--- src/rtl/core_pkg.sv ---
// Shared encodings for the memory arbiter: FSM states and requester ids.
package core_pkg;

   typedef enum logic [1:0] {
      ARB_IDLE    = 2'd0,
      ARB_MEM_REQ = 2'd1,
      ARB_MEM_REL = 2'd2,
      ARB_CLI_ACK = 2'd3
   } arb_state_t;

   localparam logic GNT_INST = 1'b0;
   localparam logic GNT_DATA = 1'b1;

endpackage

--- src/rtl/rr_arb2.sv ---
// Two-input round-robin picker. Purely combinational; the caller owns last_grant.
module rr_arb2
   import core_pkg::*;
(
   input  logic req_i,
   input  logic req_d,
   input  logic last_grant,
   output logic gnt_valid,
   output logic gnt_id
);

   // Single requester wins outright; on a tie the port that did not win last time goes.
   always_comb begin
      gnt_valid = req_i | req_d;
      gnt_id    = GNT_INST;
      if (req_i && req_d) begin
         gnt_id = ~last_grant;
      end else if (req_d) begin
         gnt_id = GNT_DATA;
      end
   end

endmodule

--- src/rtl/mem_arbiter.sv ---
// Shares one single-ported memory between the fetch unit and the load/store path.
// All three sides use a four-phase req/valid handshake; a watchdog aborts memory
// accesses that never answer and reports them through the requester's err flag.
//
//   state        | meaning
//   -------------+-----------------------------------------------------------
//   ARB_IDLE     | waiting for a request and for mem_valid to be low
//   ARB_MEM_REQ  | mem_req high, address/we/wdata held, watchdog running
//   ARB_MEM_REL  | mem_req dropped, waiting for the memory to drop mem_valid
//   ARB_CLI_ACK  | grantee's valid high until it drops its req
module mem_arbiter
   import core_pkg::*;
#(
   parameter int DATA_WIDTH = 32,
   parameter int TIMEOUT    = 255,
   parameter int CNT_WIDTH  = 8
) (
   input  logic                  clk,
   input  logic                  rst,
   input  logic                  inst_req,
   input  logic [DATA_WIDTH-1:0] inst_addr,
   output logic                  inst_valid,
   output logic [DATA_WIDTH-1:0] inst_data,
   output logic                  inst_err,
   input  logic                  data_req,
   input  logic                  data_we,
   input  logic [DATA_WIDTH-1:0] data_addr,
   input  logic [DATA_WIDTH-1:0] data_wdata,
   output logic                  data_valid,
   output logic [DATA_WIDTH-1:0] data_rdata,
   output logic                  data_err,
   output logic                  mem_req,
   output logic                  mem_we,
   output logic [DATA_WIDTH-1:0] mem_addr,
   output logic [DATA_WIDTH-1:0] mem_wdata,
   input  logic                  mem_valid,
   input  logic [DATA_WIDTH-1:0] mem_rdata
);

   localparam bit                   WDOG_EN  = (TIMEOUT != 0);
   localparam logic [CNT_WIDTH-1:0] CNT_LAST = CNT_WIDTH'(TIMEOUT - 1);

   arb_state_t            state;
   logic [CNT_WIDTH-1:0]  wdog_cnt;
   logic                  gnt_id_q;
   logic                  last_grant;
   logic [DATA_WIDTH-1:0] rdata_q;
   logic                  err_q;
   logic                  pick_valid;
   logic                  pick_id;
   logic                  gnt_req;

   rr_arb2 u_rr_arb2 (
      .req_i      (inst_req),
      .req_d      (data_req),
      .last_grant (last_grant),
      .gnt_valid  (pick_valid),
      .gnt_id     (pick_id)
   );

   assign gnt_req = (gnt_id_q == GNT_DATA) ? data_req : inst_req;

   // Arbitration FSM with registered memory-side and requester-side outputs.
   always_ff @(posedge clk or negedge rst) begin
      if (!rst) begin
         state      <= ARB_IDLE;
         wdog_cnt   <= '0;
         gnt_id_q   <= GNT_INST;
         last_grant <= GNT_DATA;
         rdata_q    <= '0;
         err_q      <= 1'b0;
         mem_req    <= 1'b0;
         mem_we     <= 1'b0;
         mem_addr   <= '0;
         mem_wdata  <= '0;
         inst_valid <= 1'b0;
         inst_data  <= '0;
         inst_err   <= 1'b0;
         data_valid <= 1'b0;
         data_rdata <= '0;
         data_err   <= 1'b0;
      end else begin
         case (state)
            ARB_IDLE: begin
               // A response still high here belongs to a transaction killed by reset.
               if (pick_valid && !mem_valid) begin
                  gnt_id_q   <= pick_id;
                  last_grant <= pick_id;
                  mem_req    <= 1'b1;
                  if (pick_id == GNT_DATA) begin
                     mem_addr  <= data_addr;
                     mem_we    <= data_we;
                     mem_wdata <= data_wdata;
                  end else begin
                     mem_addr  <= inst_addr;
                     mem_we    <= 1'b0;
                     mem_wdata <= '0;
                  end
                  state <= ARB_MEM_REQ;
               end
            end

            ARB_MEM_REQ: begin
               wdog_cnt <= wdog_cnt + 1'b1;
               // mem_valid is checked first so a response on the last cycle is not an error.
               if (mem_valid) begin
                  rdata_q <= mem_we ? '0 : mem_rdata;
                  err_q   <= 1'b0;
                  mem_req <= 1'b0;
                  state   <= ARB_MEM_REL;
               end else if (WDOG_EN && (wdog_cnt == CNT_LAST)) begin
                  rdata_q <= '0;
                  err_q   <= 1'b1;
                  mem_req <= 1'b0;
                  state   <= ARB_MEM_REL;
               end
            end

            ARB_MEM_REL: begin
               if (!mem_valid) begin
                  wdog_cnt <= '0;
                  if (gnt_id_q == GNT_DATA) begin
                     data_valid <= 1'b1;
                     data_rdata <= rdata_q;
                     data_err   <= err_q;
                  end else begin
                     inst_valid <= 1'b1;
                     inst_data  <= rdata_q;
                     inst_err   <= err_q;
                  end
                  state <= ARB_CLI_ACK;
               end
            end

            ARB_CLI_ACK: begin
               if (!gnt_req) begin
                  inst_valid <= 1'b0;
                  inst_data  <= '0;
                  inst_err   <= 1'b0;
                  data_valid <= 1'b0;
                  data_rdata <= '0;
                  data_err   <= 1'b0;
                  state      <= ARB_IDLE;
               end
            end

            default: state <= ARB_IDLE;
         endcase
      end
   end

endmodule
--- config.mk ---
export PLATFORM = asap7
export DESIGN_NAME = mem_arbiter
export DESIGN_NICKNAME = d
export VERILOG_FILES = /design/src/rtl/core_pkg.sv /design/src/rtl/rr_arb2.sv /design/src/rtl/mem_arbiter.sv
export SDC_FILE = /design/constraint.sdc
export NUM_CORES = 1
export LEC_CHECK = 0
export BUFFER_PORTS_ARGS = -buffer_cell BUFx2_ASAP7_75t_R
export CAP_MARGIN = 20
export CORE_UTILIZATION = 47
export CORNER = TC
export CTS_CLUSTER_SIZE = 30
export DETAILED_ROUTE_END_ITERATION = 12
export PLACE_DENSITY = 0.85
export SLEW_MARGIN = 15
export SYNTH_ARGS = -nofsm -noshare
export SYNTH_HDL_FRONTEND = slang
export SYNTH_SLANG_ARGS = --single-unit
--- constraint.sdc ---
# times in ps, capacitances in fF
create_clock -name clk -period 240 [get_ports clk]
set_clock_uncertainty 15 [all_clocks]
set_input_delay 24 -clock clk [delete_from_list [all_inputs] [get_ports clk]]
set_output_delay 24 -clock clk [all_outputs]
set_load 1 [all_outputs]
### Word level (Yosys, flattened, before mapping)

Cells that the tools add are included.

* register bits: 179
* input bits: 134
* output and inout bits: 134
* word-level logic and storage cells: 87

* add/sub/neg operators: 1
* equal/unequal tests: 10
* mux-type cells: 43
* bitwise operators: 2
* reduce and logical (&&, ||, !) cells: 15

Operator list (count)
* 2-to-1 mux 32 bit: 10
* one-hot mux 32 bit (2 select lines): 2
* 2-to-1 mux 1 bit: 18
* one-hot mux 8 bit (2 select lines): 1
* AND reduction 4 bit: 3
* 2-to-1 mux 2 bit: 5
* != test 2 bit, second input constant: 5
* one-hot mux 1 bit (2 select lines): 5
* adder 8 x 1 -> 8 bit, second input constant: 1
* equality test 8 bit, second input constant: 1
* 2-to-1 mux 8 bit: 1
* one-hot mux 2 bit (4 select lines): 1
* nonzero test 2 bit: 4
* AND reduction 2 bit: 3
* equality test 2 bit, second input constant: 2
* != test 3 bit, second input constant: 1
* AND reduction 3 bit: 1
* equality test 2 x 1 -> 1 bit, second input constant: 1
* logical AND 1 bit: 2
* zero test 2 bit: 1
* zero test 1 bit: 1
* inverter 1 bit: 1
* bitwise OR 1 bit: 1

### Logic depth before layout (Yosys ltp)

Gate-level depths: netlist of the first run.

* word-level depth: 4
* gate-level depth with buffers: 7

### Modules after synthesis

A second synthesis of the first run with hierarchy kept.

* cell total of the unflattened synthesis: 875
* area total of the unflattened synthesis: 126.511 um2

By module, submodules not included
* mem_arbiter: times used 1, cells an instance 872, area an instance 126.248 um2, seq. area each 67.855 um2
* rr_arb2: times used 1, cells an instance 3, area an instance 0.262 um2, seq. area each 0.000 um2

### Worst setup path after synthesis of the first run

No wires, ideal clock.

* path kind: register to register
* start point: reg wdog_cnt[2]
* end point: reg rdata_q[22]
* setup time: 8.6 ps
* data arrival time: 250.4 ps
* slack: -34.1 ps
* stages on the path, launching flop included: 7
* buffers on the path: 2
* cells stage by stage: DFFASRHQNx1 OR3x1 OR5x1 BUFx6f BUFx6f AND3x1 AO221x2

* longest elaborated chain between the ends: 3

Ends and longest elaborated chain
* start: declaration: line mem_arbiter.sv:44 `logic [CNT_WIDTH-1:0] wdog_cnt;`
* start signal: assignment: line mem_arbiter.sv:104 `wdog_cnt <= wdog_cnt + 1'b1;`
* equality test 8 bit: line mem_arbiter.sv:111 `end else if (WDOG_EN && (wdog_cnt == CNT_LAST)) begin`
* nonzero test 2 bit (no source line)
* AND reduction 2 bit (no source line)
* end signal: assignment: line mem_arbiter.sv:107 `rdata_q <= mem_we ? '0 : mem_rdata;`
* end: declaration: line mem_arbiter.sv:47 `logic [DATA_WIDTH-1:0] rdata_q;`

No other way between the ends.
A chain may end at the register's enable or synchronous reset.

### Final worst setup path of the first run

* start point: reg state[1]
* end point: reg mem_wdata[0]

* longest elaborated chain between the ends: 2

Ends and longest elaborated chain
* start: declaration: line mem_arbiter.sv:43 `arb_state_t state;`
* start signal: assignment: line mem_arbiter.sv:66 `state <= ARB_IDLE;`
* start signal: assignment: line mem_arbiter.sv:99 `state <= ARB_MEM_REQ;`
* start signal: assignment: line mem_arbiter.sv:110 `state <= ARB_MEM_REL;`
* zero test 2 bit: line mem_arbiter.sv:83 `case (state)`
* AND reduction 2 bit (no source line)
* end signal: assignment: line mem_arbiter.sv:93 `mem_wdata <= data_wdata;`
* end: declaration: line mem_arbiter.sv:35 `output logic [DATA_WIDTH-1:0] mem_wdata,`

No other way between the ends.

==> results.cfg, run 1 <==
[floorplan]
ios = 268
start_util_pct = 48.1
die-area_sq_um = 332
die_h_um = 18.2
die_w_um = 18.2
rows = 59
core_area_sq_um = 257

[timing]
period_minus_slack_ps = 276
slew_viol_final = 0
rsz0062_at_grt = yes
period_share_pct = 115
fmax_mhz = 3630
setup_slack_ps = -35.7
relSlewSlack_pct = 66.2
setup_viol = 175
hold_viol = 0
worst_pin_slew_ps = 108

[routing]
highest_layer = M7
firstDrtPassIters = 6
m2Wirelength_um = 1090
drtIter0Drc = 445
drt_wl_total_um = 3990
avgViaCountPerCell = 6.75
wl_m4_um = 650
m3WireLength_um = 2070
drc = 0
vias = 12100
post_drt_wl_per_cell_um = 2.23
antenna_left = 0

[worst_setup_path]
start_kind = register
cp-end-kind = register
cp_max_fo = 18
slowest_delay_ps = 60
path_cells = BUFx6f > BUFx4f > AND4x2 > BUFx12f > AND3x1 > AO21x1
cp_slowest_cell = DFFASRHQNx1
crit_type = register to register
path_delay_family = simple AND/OR/NAND/NOR gates
arrival_ps = 327
worstPathRequired_ps = 292
cp_num_buf_inv = 3

[global_routing]
grt_pass1_vias = 11000
gr-usage-all-layers_pct = 13.2
gr-total-overflow = 0
grt_max_degree = 48
grt_first_pass_wirelength_um = 5630

[cts]
tritoncts = done
numClockSinks = 179
clk_latency_ps = 88
cts_max_path_buffers = 2
cts-root-buf = BUFx4
clk_pin_slew_worst_paths_ps = 18
htreeDepth = 4
numCtsBuffers = 17

[finish]
multiInputGateArea_sq_um = 44.3
drive_gt1_share_pct = 53.0
nets = 1794
antennaDiodeCount = 0
syn2layout_area_growth_pct = 58.0
fill_cells = 865
regArea_sq_um = 67.9
fin_area_sq_um = 195

[placement]
gp_congestion = 0.575
dpl.hpwl_um = 2140
port_buffers = 267
place_area_sq_um = 156

[synthesis]
ys_ff_latch = 179
postSynthAreaPerCell_sq_um = 0.153
ys_warn_count = 1
synth_area_sq_um = 124
ys_types = 26
syn_inst = 808
synth-seq-area-share_pct = 54.9

[pwr]
switchingPower_mw = 1.78
p_leak_nw = 152
p_per_area_mw_per_mm2 = 24600
pwr-share-seq_pct = 37.6
intPower_mw = 3.02
combPwrFrac_pct = 46.6
clockPowerShare_pct = 15.8
vdd_drop_max_mv = 10.6
sw_frac_of_total_pct = 37.2
p_total_mw = 4.80

[outcome]
failed_checks = setup timing
outcome = finished, violations left

[worst_hold_path]
hold_class = input pin to register

[flow_run]
drv_cap = 0
==> registers in the layout, summed over array words and instances, names as in the netlist, 2 cells and up <==
register,count
data_rdata,32
inst_data,32
mem_addr,32
mem_wdata,32
rdata_q,32
state,2
wdog_cnt,8
==> layout by cell type (no fill, tap or decap), drive strengths merged <==
cell,count
TIEHI,179
NAND2,37
AND3,68
AO221,33
OR5,2
OAI22,66
AND4,1
CKINVDC,4
OA21,36
OR4,3
AO21,71
DFFASRHQN,179
OA211,39
XNOR2,1
NOR2,5
INV,182
XOR2,2
AND2,5
BUF,741
OAI21,12
OR3,4
OR2,3
==> path summary, 6_finish.rpt <==
kind	start	to	slack, ps	cells past startpoint
max	state[1]$_DFFE_PN0P_	mem_wdata[0]$_DFFE_PN0P_	-36	6
min in group asynchronous	rst	inst_data[21]$_DFFE_PN0P_	14	6
max in group asynchronous	rst	mem_wdata[17]$_DFFE_PN0P_	77	7
max reg2reg	state[1]$_DFFE_PN0P_	mem_wdata[0]$_DFFE_PN0P_	-36	6
min reg2reg	rdata_q[28]$_DFFE_PN0P_	data_rdata[28]$_DFFE_PN0P_	42	1
min	mem_rdata[30]	rdata_q[30]$_DFFE_PN0P_	2	5
==> cells by family (layout without fill, tap and decap cells) <==
logic type | count (synthesis) | count (layout) | synth area share [%]
DFF | 179 | 179 | 54.9
other | 1 | 179 | 0.0354
xor gates and xnor gates | 3 | 3 | 0.389
buffers and inverters | 240 | 927 | 10.9
AOI/OAI and AO/OA | 257 | 257 | 24.6
and+or+nand+nor | 128 | 128 | 9.15
==> layout make-up <==
| type | instances | area share (%) |
|---|---|---|
| Inverter | 175 | 3.96 |
| Clock inverter | 11 | 1.07 |
| Tie cell | 179 | 4.01 |
| Sequential cell | 179 | 34.7 |
| Timing Repair Buffer | 720 | 29.7 |
| Multi-Input combinational cell | 388 | 22.7 |
| Clock buffer | 21 | 2.08 |
| Tap cell | 118 | 1.76 |
==> synth_stat cells <==
library cell	count	share of area, %
DFFASRHQNx1	179	55
INVx1	174	6.2
AO21x1	71	5.0
AND3x1	68	4.8
OAI22x1	66	7.8
OA211x2	39	3.7
NAND2x1	37	2.6
OA21x2	36	3.0
BUFx2	31	1.8
AO221x1	24	2.8
BUFx3	22	1.6
OAI21x1	12	1.1
AO221x2	9	1.2
BUFx6f	8	0.94
AND2x2	5	0.35
NOR2x1	5	0.35
BUFx4f	4	0.38
OR3x1	4	0.28
OR2x2	3	0.21
OR4x1	3	0.25
OR5x1	2	0.19
XOR2x2	2	0.26
AND4x1	1	0.083
INVx3	1	0.059
TIEHIx1	1	0.035
XNOR2x2	1	0.13
==> through the flow <==
step | hold WS [ps] | cells | util, % | setup slack (ps) | TNS, ps
floorplan | -17.7 | 986 | - | -27.9 | -2439
global placement | 14.4 | 1364 | 60.5 | -32.8 | -3104
detailed placement | 14.5 | 1364 | 60.5 | -37.6 | -3607
CTS | -13.0 | 1706 | 73.2 | -27.8 | -3817
global route | -2.48 | 1791 | 75.9 | -39.6 | -5560
finish | 1.55 | 1791 | 75.9 | -35.7 | -4509
==> power by group through the flow <==
stage | registers (mW) | clock network [mW] | logic, mW
after floorplan | 1.74 | 0 | 1.30
after global placement | 1.78 | 0 | 1.81
final | 1.80 | 0.758 | 2.24
after detailed placement | 1.79 | 0 | 1.84
after CTS | 1.80 | 0.756 | 2.08
after global routing | 1.82 | 0.782 | 2.32
==> timing repair <==
action / in CTS / in global routing
pin swaps: 16 / 12
setup buffers: 14 / 15
gates resized for setup: 71 / 16
hold buffers: 285 / 69
endpoints found under the setup margin: 174 / 191
endpoints found under the hold margin: 281 / 43
gates cloned: 11 / 1
==> tightest hold or removal path, delay by kind of cell <==
| kind | cells | cell delay [ps] |
|---|---|---|
| buffers and inverters | 4 | 67 |
| AO/OA/AOI/OAI | 1 | 28 |
==> layer usage <==
| metal | global-route usage, % | vias up |
|---|---|---|
| M1 | - | 4233 |
| M2 | 28.0 | 6293 |
| M3 | 28.1 | 1355 |
| M4 | 5.30 | 202 |
| M5 | 3.45 | 2 |
| M6 | 0 | 2 |
| M7 | 0 | - |
(Power assumes the default switching activity.)
==> run 2: changes to the inputs <==
--- a/config.mk
+++ b/config.mk
@@ -5,6 +5,7 @@
 export SDC_FILE = /design/constraint.sdc
 export NUM_CORES = 1
 export LEC_CHECK = 0
+export ABC_AREA = 1
 export BUFFER_PORTS_ARGS = -buffer_cell BUFx2_ASAP7_75t_R
 export CAP_MARGIN = 20
 export CORE_UTILIZATION = 47
==> run 2 against run 1 <==
Net effect:
- die area is 2.9% higher
- power is 6.4% higher
- wire length is 17% higher
- clock power is 1% higher
- the run still ends with setup timing unresolved
==> results.cfg, run 2 <==
[timing]
fin_hold_ws_ps = 1.52
relSlewSlack_pct = 69.2
rsz0062_at_grt = yes
hold_viol = 0
setup_slack_ps = -32.3
slew_viol_final = 0
setup_tns_ps = -3121
period_share_pct = 113
setup_viol = 182
period_minus_slack_ps = 272
fmax_mhz = 3670
worst_pin_slew_ps = 98.4

[synthesis]
synth-seq-area-share_pct = 53.1
ys_warn_count = 1
ys_ff_latch = 179
syn_inst = 865
synthArstFlopShare_pct = 100
yosys-top-cells-count = INVx1 (217), DFFASRHQNx1 (179), OAI22x1 (95)
synth_flop_cell = DFFASRHQNx1
synth_top_area_share_pct = 53.1
yosysTopAreaCell = DFFASRHQNx1
postSynthAreaPerCell_sq_um = 0.148
ys_types = 25
synth.most_common_cell = INVx1
synth_area_sq_um = 128
synthTopCellsByArea = DFFASRHQNx1 (53%), OAI22x1 (11%), INVx1 (7.4%), OAI21x1 (7.1%), NOR2x1 (5.9%)

[finish]
antennaDiodeCount = 0
syn2layout_area_growth_pct = 69.0
drive_gt1_share_pct = 50.5
fin_util_pct = 81.2
most-common-layout-cells = BUFx2 (758), INVx1 (213), DFFASRHQNx1 (179), TIEHIx1 (179), OAI22x1 (95)
fill_cells = 871
nets = 2038
final_common_cell = BUFx2

[worst_setup_path]
path_cells = BUFx6f > NAND2x1 > INVx2 > AND3x4 > BUFx6f > BUFx12f > OAI21x1 > OAI22x1
r2r_end = mem_addr[4]$_DFFE_PN0P_
path_delay_family = buffers and inverters
cp-end-kind = register
reg2regPathDepth = 8
worstPathRequired_ps = 286
crit_type = register to register
cp_num_buf_inv = 4
cp_slowest_cell = DFFASRHQNx1
cp_max_fo = 8
arrival_ps = 318
reg2reg_from = state[0]$_DFFE_PN0P_
r2r_slack_ps = -32
slowest_delay_ps = 59
cp_common_cell = BUFx6f
start_kind = register

[routing]
vias = 13300
drtIter0Drc = 275
m3WireLength_um = 2430
antenna_left = 0
drt_wl_total_um = 4660
wl_m4_um = 708
post_drt_wl_per_cell_um = 2.29
firstDrtPassIters = 4
avgViaCountPerCell = 6.52
drc = 0
m2Wirelength_um = 1250

[outcome]
failed_checks = setup timing
outcome = finished, violations left

[placement]
gp_congestion = 0.558
dpl.hpwl_um = 2150
port_buffers = 267
place_ws_ps = -40.0

[pwr]
p_total_mw = 5.10
vdd_drop_max_mv = 15.7
pwr-share-seq_pct = 34.3
combPwrFrac_pct = 50.7
intPower_mw = 3.05
sw_frac_of_total_pct = 40.3
p_leak_nw = 174
switchingPower_mw = 2.06
clockPowerShare_pct = 15.0
p_per_area_mw_per_mm2 = 23600

[floorplan]
die_w_um = 18.5
die-area_sq_um = 342
rows = 60
ios = 268
die_h_um = 18.5
core_area_sq_um = 266
start_util_pct = 48.0

[cts]
numClockSinks = 179
htreeDepth = 4
cts-root-buf = BUFx4
tritoncts = done
clk_latency_ps = 90
clk_pin_slew_worst_paths_ps = 21
numCtsBuffers = 17
cts_max_path_buffers = 2

[global_routing]
gr-usage-all-layers_pct = 13.2
grt_first_pass_wirelength_um = 5840
gr-total-overflow = 0
grt_max_degree = 53
grt_pass1_vias = 11300

[worst_hold_path]
whs_endpoint = mem_wdata[9]$_DFFE_PN0P_
min_delay_path_depth = 7
hold_class = input pin to register
hold_start = data_wdata[9]

[flow_run]
drv_cap = 0
-- run 2: worst max path at each step --
stage | depth (start not counted) | to | slack [ps] | startpoint
global placement | 7 | data_rdata[7]$_DFFE_PN0P_ | -38 | gnt_id_q$_DFFE_PN0P_
global route | 8 | data_rdata[1]$_DFFE_PN0P_ | -38 | gnt_id_q$_DFFE_PN0P_
CTS | 7 | data_rdata[11]$_DFFE_PN0P_ | -26 | gnt_id_q$_DFFE_PN0P_
floorplan | 9 | data_err$_DFFE_PN0P_ | -25 | state[1]$_DFFE_PN0P_
finish | 8 | mem_addr[4]$_DFFE_PN0P_ | -32 | state[0]$_DFFE_PN0P_
detailed placement | 7 | data_rdata[5]$_DFFE_PN0P_ | -40 | gnt_id_q$_DFFE_PN0P_
-- run 2: layout make-up --
| type | count | area, sq um | share of cell area, % |
|---|---|---|---|
| inverter | 221 | 9.90 | 4.59 |
| sequential | 179 | 67.9 | 31.4 |
| clock buffer | 19 | 3.75 | 1.74 |
| timing repair buffer | 894 | 74.4 | 34.5 |
| tie | 179 | 7.83 | 3.63 |
| tap | 120 | 3.50 | 1.62 |
| clock inverter | 13 | 2.01 | 0.932 |
| multi-input combinational | 412 | 46.6 | 21.6 |
-- run 2: stage by stage --
step | std cells | area (sq um)
2_1_floorplan | 1043 | 137
3_3_place_gp | 1445 | 162
3_5_place_dp | 1445 | 162
4_1_cts | 1815 | 197
5_1_grt | 2037 | 216
6_report | 2037 | 216
-- run 2: worst register-to-register path, delay by kind of cell, from the launching register on --
| family | cells | stage delay [ps] |
|---|---|---|
| AO/OA/AOI/OAI | 2 | 40 |
| AND/OR/NAND/NOR | 2 | 52 |
| buffers and inverters | 4 | 83 |
| flip-flops | 1 | 59 |
-- run 2: metal layers --
layer | global-route usage, % | vias to the layer above | share of wire [%]
M1 | - | 4624 | -
M7 | 0 | - | 0
M3 | 27.9 | 1516 | 52
M6 | 0 | 0 | 0
M5 | 4.41 | 0 | 6.0
M4 | 5.05 | 235 | 15
M2 | 27.5 | 6913 | 27
-- run 2: logic make-up (layout without fill, tap and decap cells) --
| kind of cell | after synthesis | after routing | synth area share [%] |
|---|---|---|---|
| AO/OA/AOI/OAI | 221 | 221 | 21.5 |
| buffers and inverters | 275 | 1147 | 11.6 |
| flip-flops | 179 | 179 | 53.1 |
| other | 1 | 179 | 0.0343 |
| AND/OR/NAND/NOR | 189 | 191 | 13.7 |
-- run 2: power groups by stage --
| stage | clock, mW | sequential (mW) | combinational [mW] |
|---|---|---|---|
| after floorplan | 0 | 1.69 | 1.37 |
| after global placement | 0 | 1.73 | 1.93 |
| after detailed placement | 0 | 1.74 | 1.96 |
| after CTS | 0.760 | 1.72 | 2.29 |
| after global routing | 0.785 | 1.77 | 2.68 |
| final | 0.766 | 1.75 | 2.59 |
-- run 2: repair_timing --
action	in CTS	in global routing
hold buffers	303	191
setup buffers	22	20
cloned	14	12
setup endpoints to repair	177	182
pin swaps	13	23
gates resized for setup	65	37
hold endpoints to repair	214	102
==> run 3: changes to the inputs <==
==> constraint.sdc (replaced) <==
# times in ps, capacitances in fF
create_clock -name clk -period 230 [get_ports clk]
set_clock_uncertainty 15 [all_clocks]
set_input_delay 23 -clock clk [delete_from_list [all_inputs] [get_ports clk]]
set_output_delay 23 -clock clk [all_outputs]
set_load 1 [all_outputs]
==> run 3 against run 2 <==
Net effect:
- cell area rose by 6.2%
- global-route usage rose by 0.55 points
- non-clock buffer count rose by 124
- largest cell class unchanged
- highest routed layer unchanged
- combinational power rose by 30%
- core utilization rose by 5.1 points
- clock-buffer cell count did not move
- power rose by 17%
- the run still ends with setup timing unresolved
- register-to-register slack got worse by 17 ps
==> results.cfg, run 3 (same netlist as run 2, synthesis figures left out) <==
[routing]
firstDrtPassIters = 4
drc = 0
m2Wirelength_um = 1340
wl_m4_um = 791
post_drt_wl_per_cell_um = 2.44
vias = 14300
m3WireLength_um = 2840
antenna_left = 0
avgViaCountPerCell = 6.59
drt_wl_total_um = 5280
highest_layer = M5
drtIter0Drc = 261

[timing]
setup_tns_ps = -6166
fmax_mhz = 3570
period_minus_slack_ps = 280
slew_viol_final = 0
worst_pin_slew_ps = 197
relSlewSlack_pct = 38.6
rsz0062_at_grt = yes
hold_viol = 0
setup_slack_ps = -49.7
setup_viol = 202
period_share_pct = 122

[finish]
regArea_sq_um = 67.9
multiInputGateArea_sq_um = 47.5
most-common-layout-cells = BUFx2 (710), BUFx3 (230), INVx1 (212)
fin_util_pct = 86.2
antennaDiodeCount = 0
fill_cells = 753
syn2layout_area_growth_pct = 79.6
nets = 2162
drive_gt1_share_pct = 54.3
final_common_cell = BUFx2

[worst_setup_path]
slowest_delay_ps = 62
crit_type = register to register
path_delay_family = buffers and inverters
cp_max_fo = 6
cp_common_cell = BUFx6f
cp-end-kind = register
cp_slowest_cell = DFFASRHQNx1
arrival_ps = 327
worstPathRequired_ps = 277
cp_num_buf_inv = 5
start_kind = register
path_cells = BUFx3 > BUFx6f > NAND2x2 > INVx3 > AND3x4 > BUFx6f > BUFx12f > OAI21x1 > OAI22x1

[floorplan]
die-area_sq_um = 342
die_h_um = 18.5
start_util_pct = 48.0
core_area_sq_um = 266
ios = 268
rows = 60
die_w_um = 18.5

[placement]
dpl.hpwl_um = 2170
place_ws_ps = -48.3
gp_congestion = 0.562
port_buffers = 267

[global_routing]
grt_pass1_vias = 11500
grt_max_degree = 36
gr-total-overflow = 0
grt_first_pass_wirelength_um = 6050
gr-usage-all-layers_pct = 13.8

[worst_hold_path]
hold_class = input pin to register

[cts]
clk_latency_ps = 86
numClockSinks = 179
cts-root-buf = BUFx4
clk_pin_slew_worst_paths_ps = 23
tritoncts = done
htreeDepth = 4
cts_max_path_buffers = 2
numCtsBuffers = 17

[flow_run]
drv_cap = 0

[pwr]
p_leak_nw = 197
p_per_area_mw_per_mm2 = 25900
vdd_drop_max_mv = 17.9

[outcome]
outcome = finished, violations left
failed_checks = setup timing
run 3: cell count changes in the layout (fill, tap and decap cells not counted), sizes merged:
cell,change
BUF,+124
CKINVDC,+1
INV,-1
run 3: final cells by class:
cell class,count,share of cell area (%)
Tap cell,120,1.53
Inverter,221,4.33
Tie cell,179,3.41
Sequential cell,179,29.6
Timing Repair Buffer,1018,37.8
Clock buffer,19,1.63
Multi-Input combinational cell,412,20.7
Clock inverter,13,0.960
run 3: path summary, 6_finish.rpt:
kind,cells after the start,from,to,slack [ps]
min,7,data_wdata[18],mem_wdata[18]$_DFFE_PN0P_,4
min in group asynchronous,5,rst,data_rdata[21]$_DFFE_PN0P_,10
min reg2reg,1,inst_data[5]$_DFFE_PN0P_,inst_data[5]$_DFFE_PN0P_,41
max reg2reg,9,state[1]$_DFFE_PN0P_,mem_addr[9]$_DFFE_PN0P_,-50
max in group asynchronous,6,rst,data_rdata[16]$_DFFE_PN0P_,50
max,9,state[1]$_DFFE_PN0P_,mem_addr[9]$_DFFE_PN0P_,-50
run 3: per-layer routing:
layer / global-route usage (%) / vias up
M3: 30.4 / 1652
M5: 3.59 / 0
M6: 0 / 0
M4: 5.09 / 263
M1: - / 4872
M7: 0 / -
M2: 28.2 / 7463
run 3: through the flow:
stage / hold slack, ps / area [sq um] / total power [mW] / instances
floorplan: -18.7 / 137 / 3.20 / 1043
global placement: 21.5 / 163 / 3.82 / 1450
detailed placement: 21.2 / 163 / 3.86 / 1450
CTS: -28.4 / 201 / 5.09 / 1846
global route: -0.685 / 229 / 6.07 / 2161
finish: 3.77 / 229 / 5.95 / 2161
run 3: tightest hold or removal path, stage by stage:
cell,delay (ps)
BUFx2,15
BUFx2,17
BUFx2,17
BUFx2,17
INVx1,7
BUFx2,17
OAI22x1,9
run 3: where the power goes:
part	internal [mW]	leakage [nW]	total (mW)	switching [mW]
Sequential	1.44	28.6	1.79	0.348
Combinational	1.79	160	3.36	1.58
Clock	0.380	7.72	0.798	0.418
run 3: repair_timing:
item | CTS | global route
hold endpoints to repair | 287 | 92
gates resized for setup | 54 | 119
setup buffers | 37 | 120
endpoints found under the setup margin | 193 | 294
pin swaps | 6 | 16
hold buffers | 308 | 191
gates cloned | 19 | 9
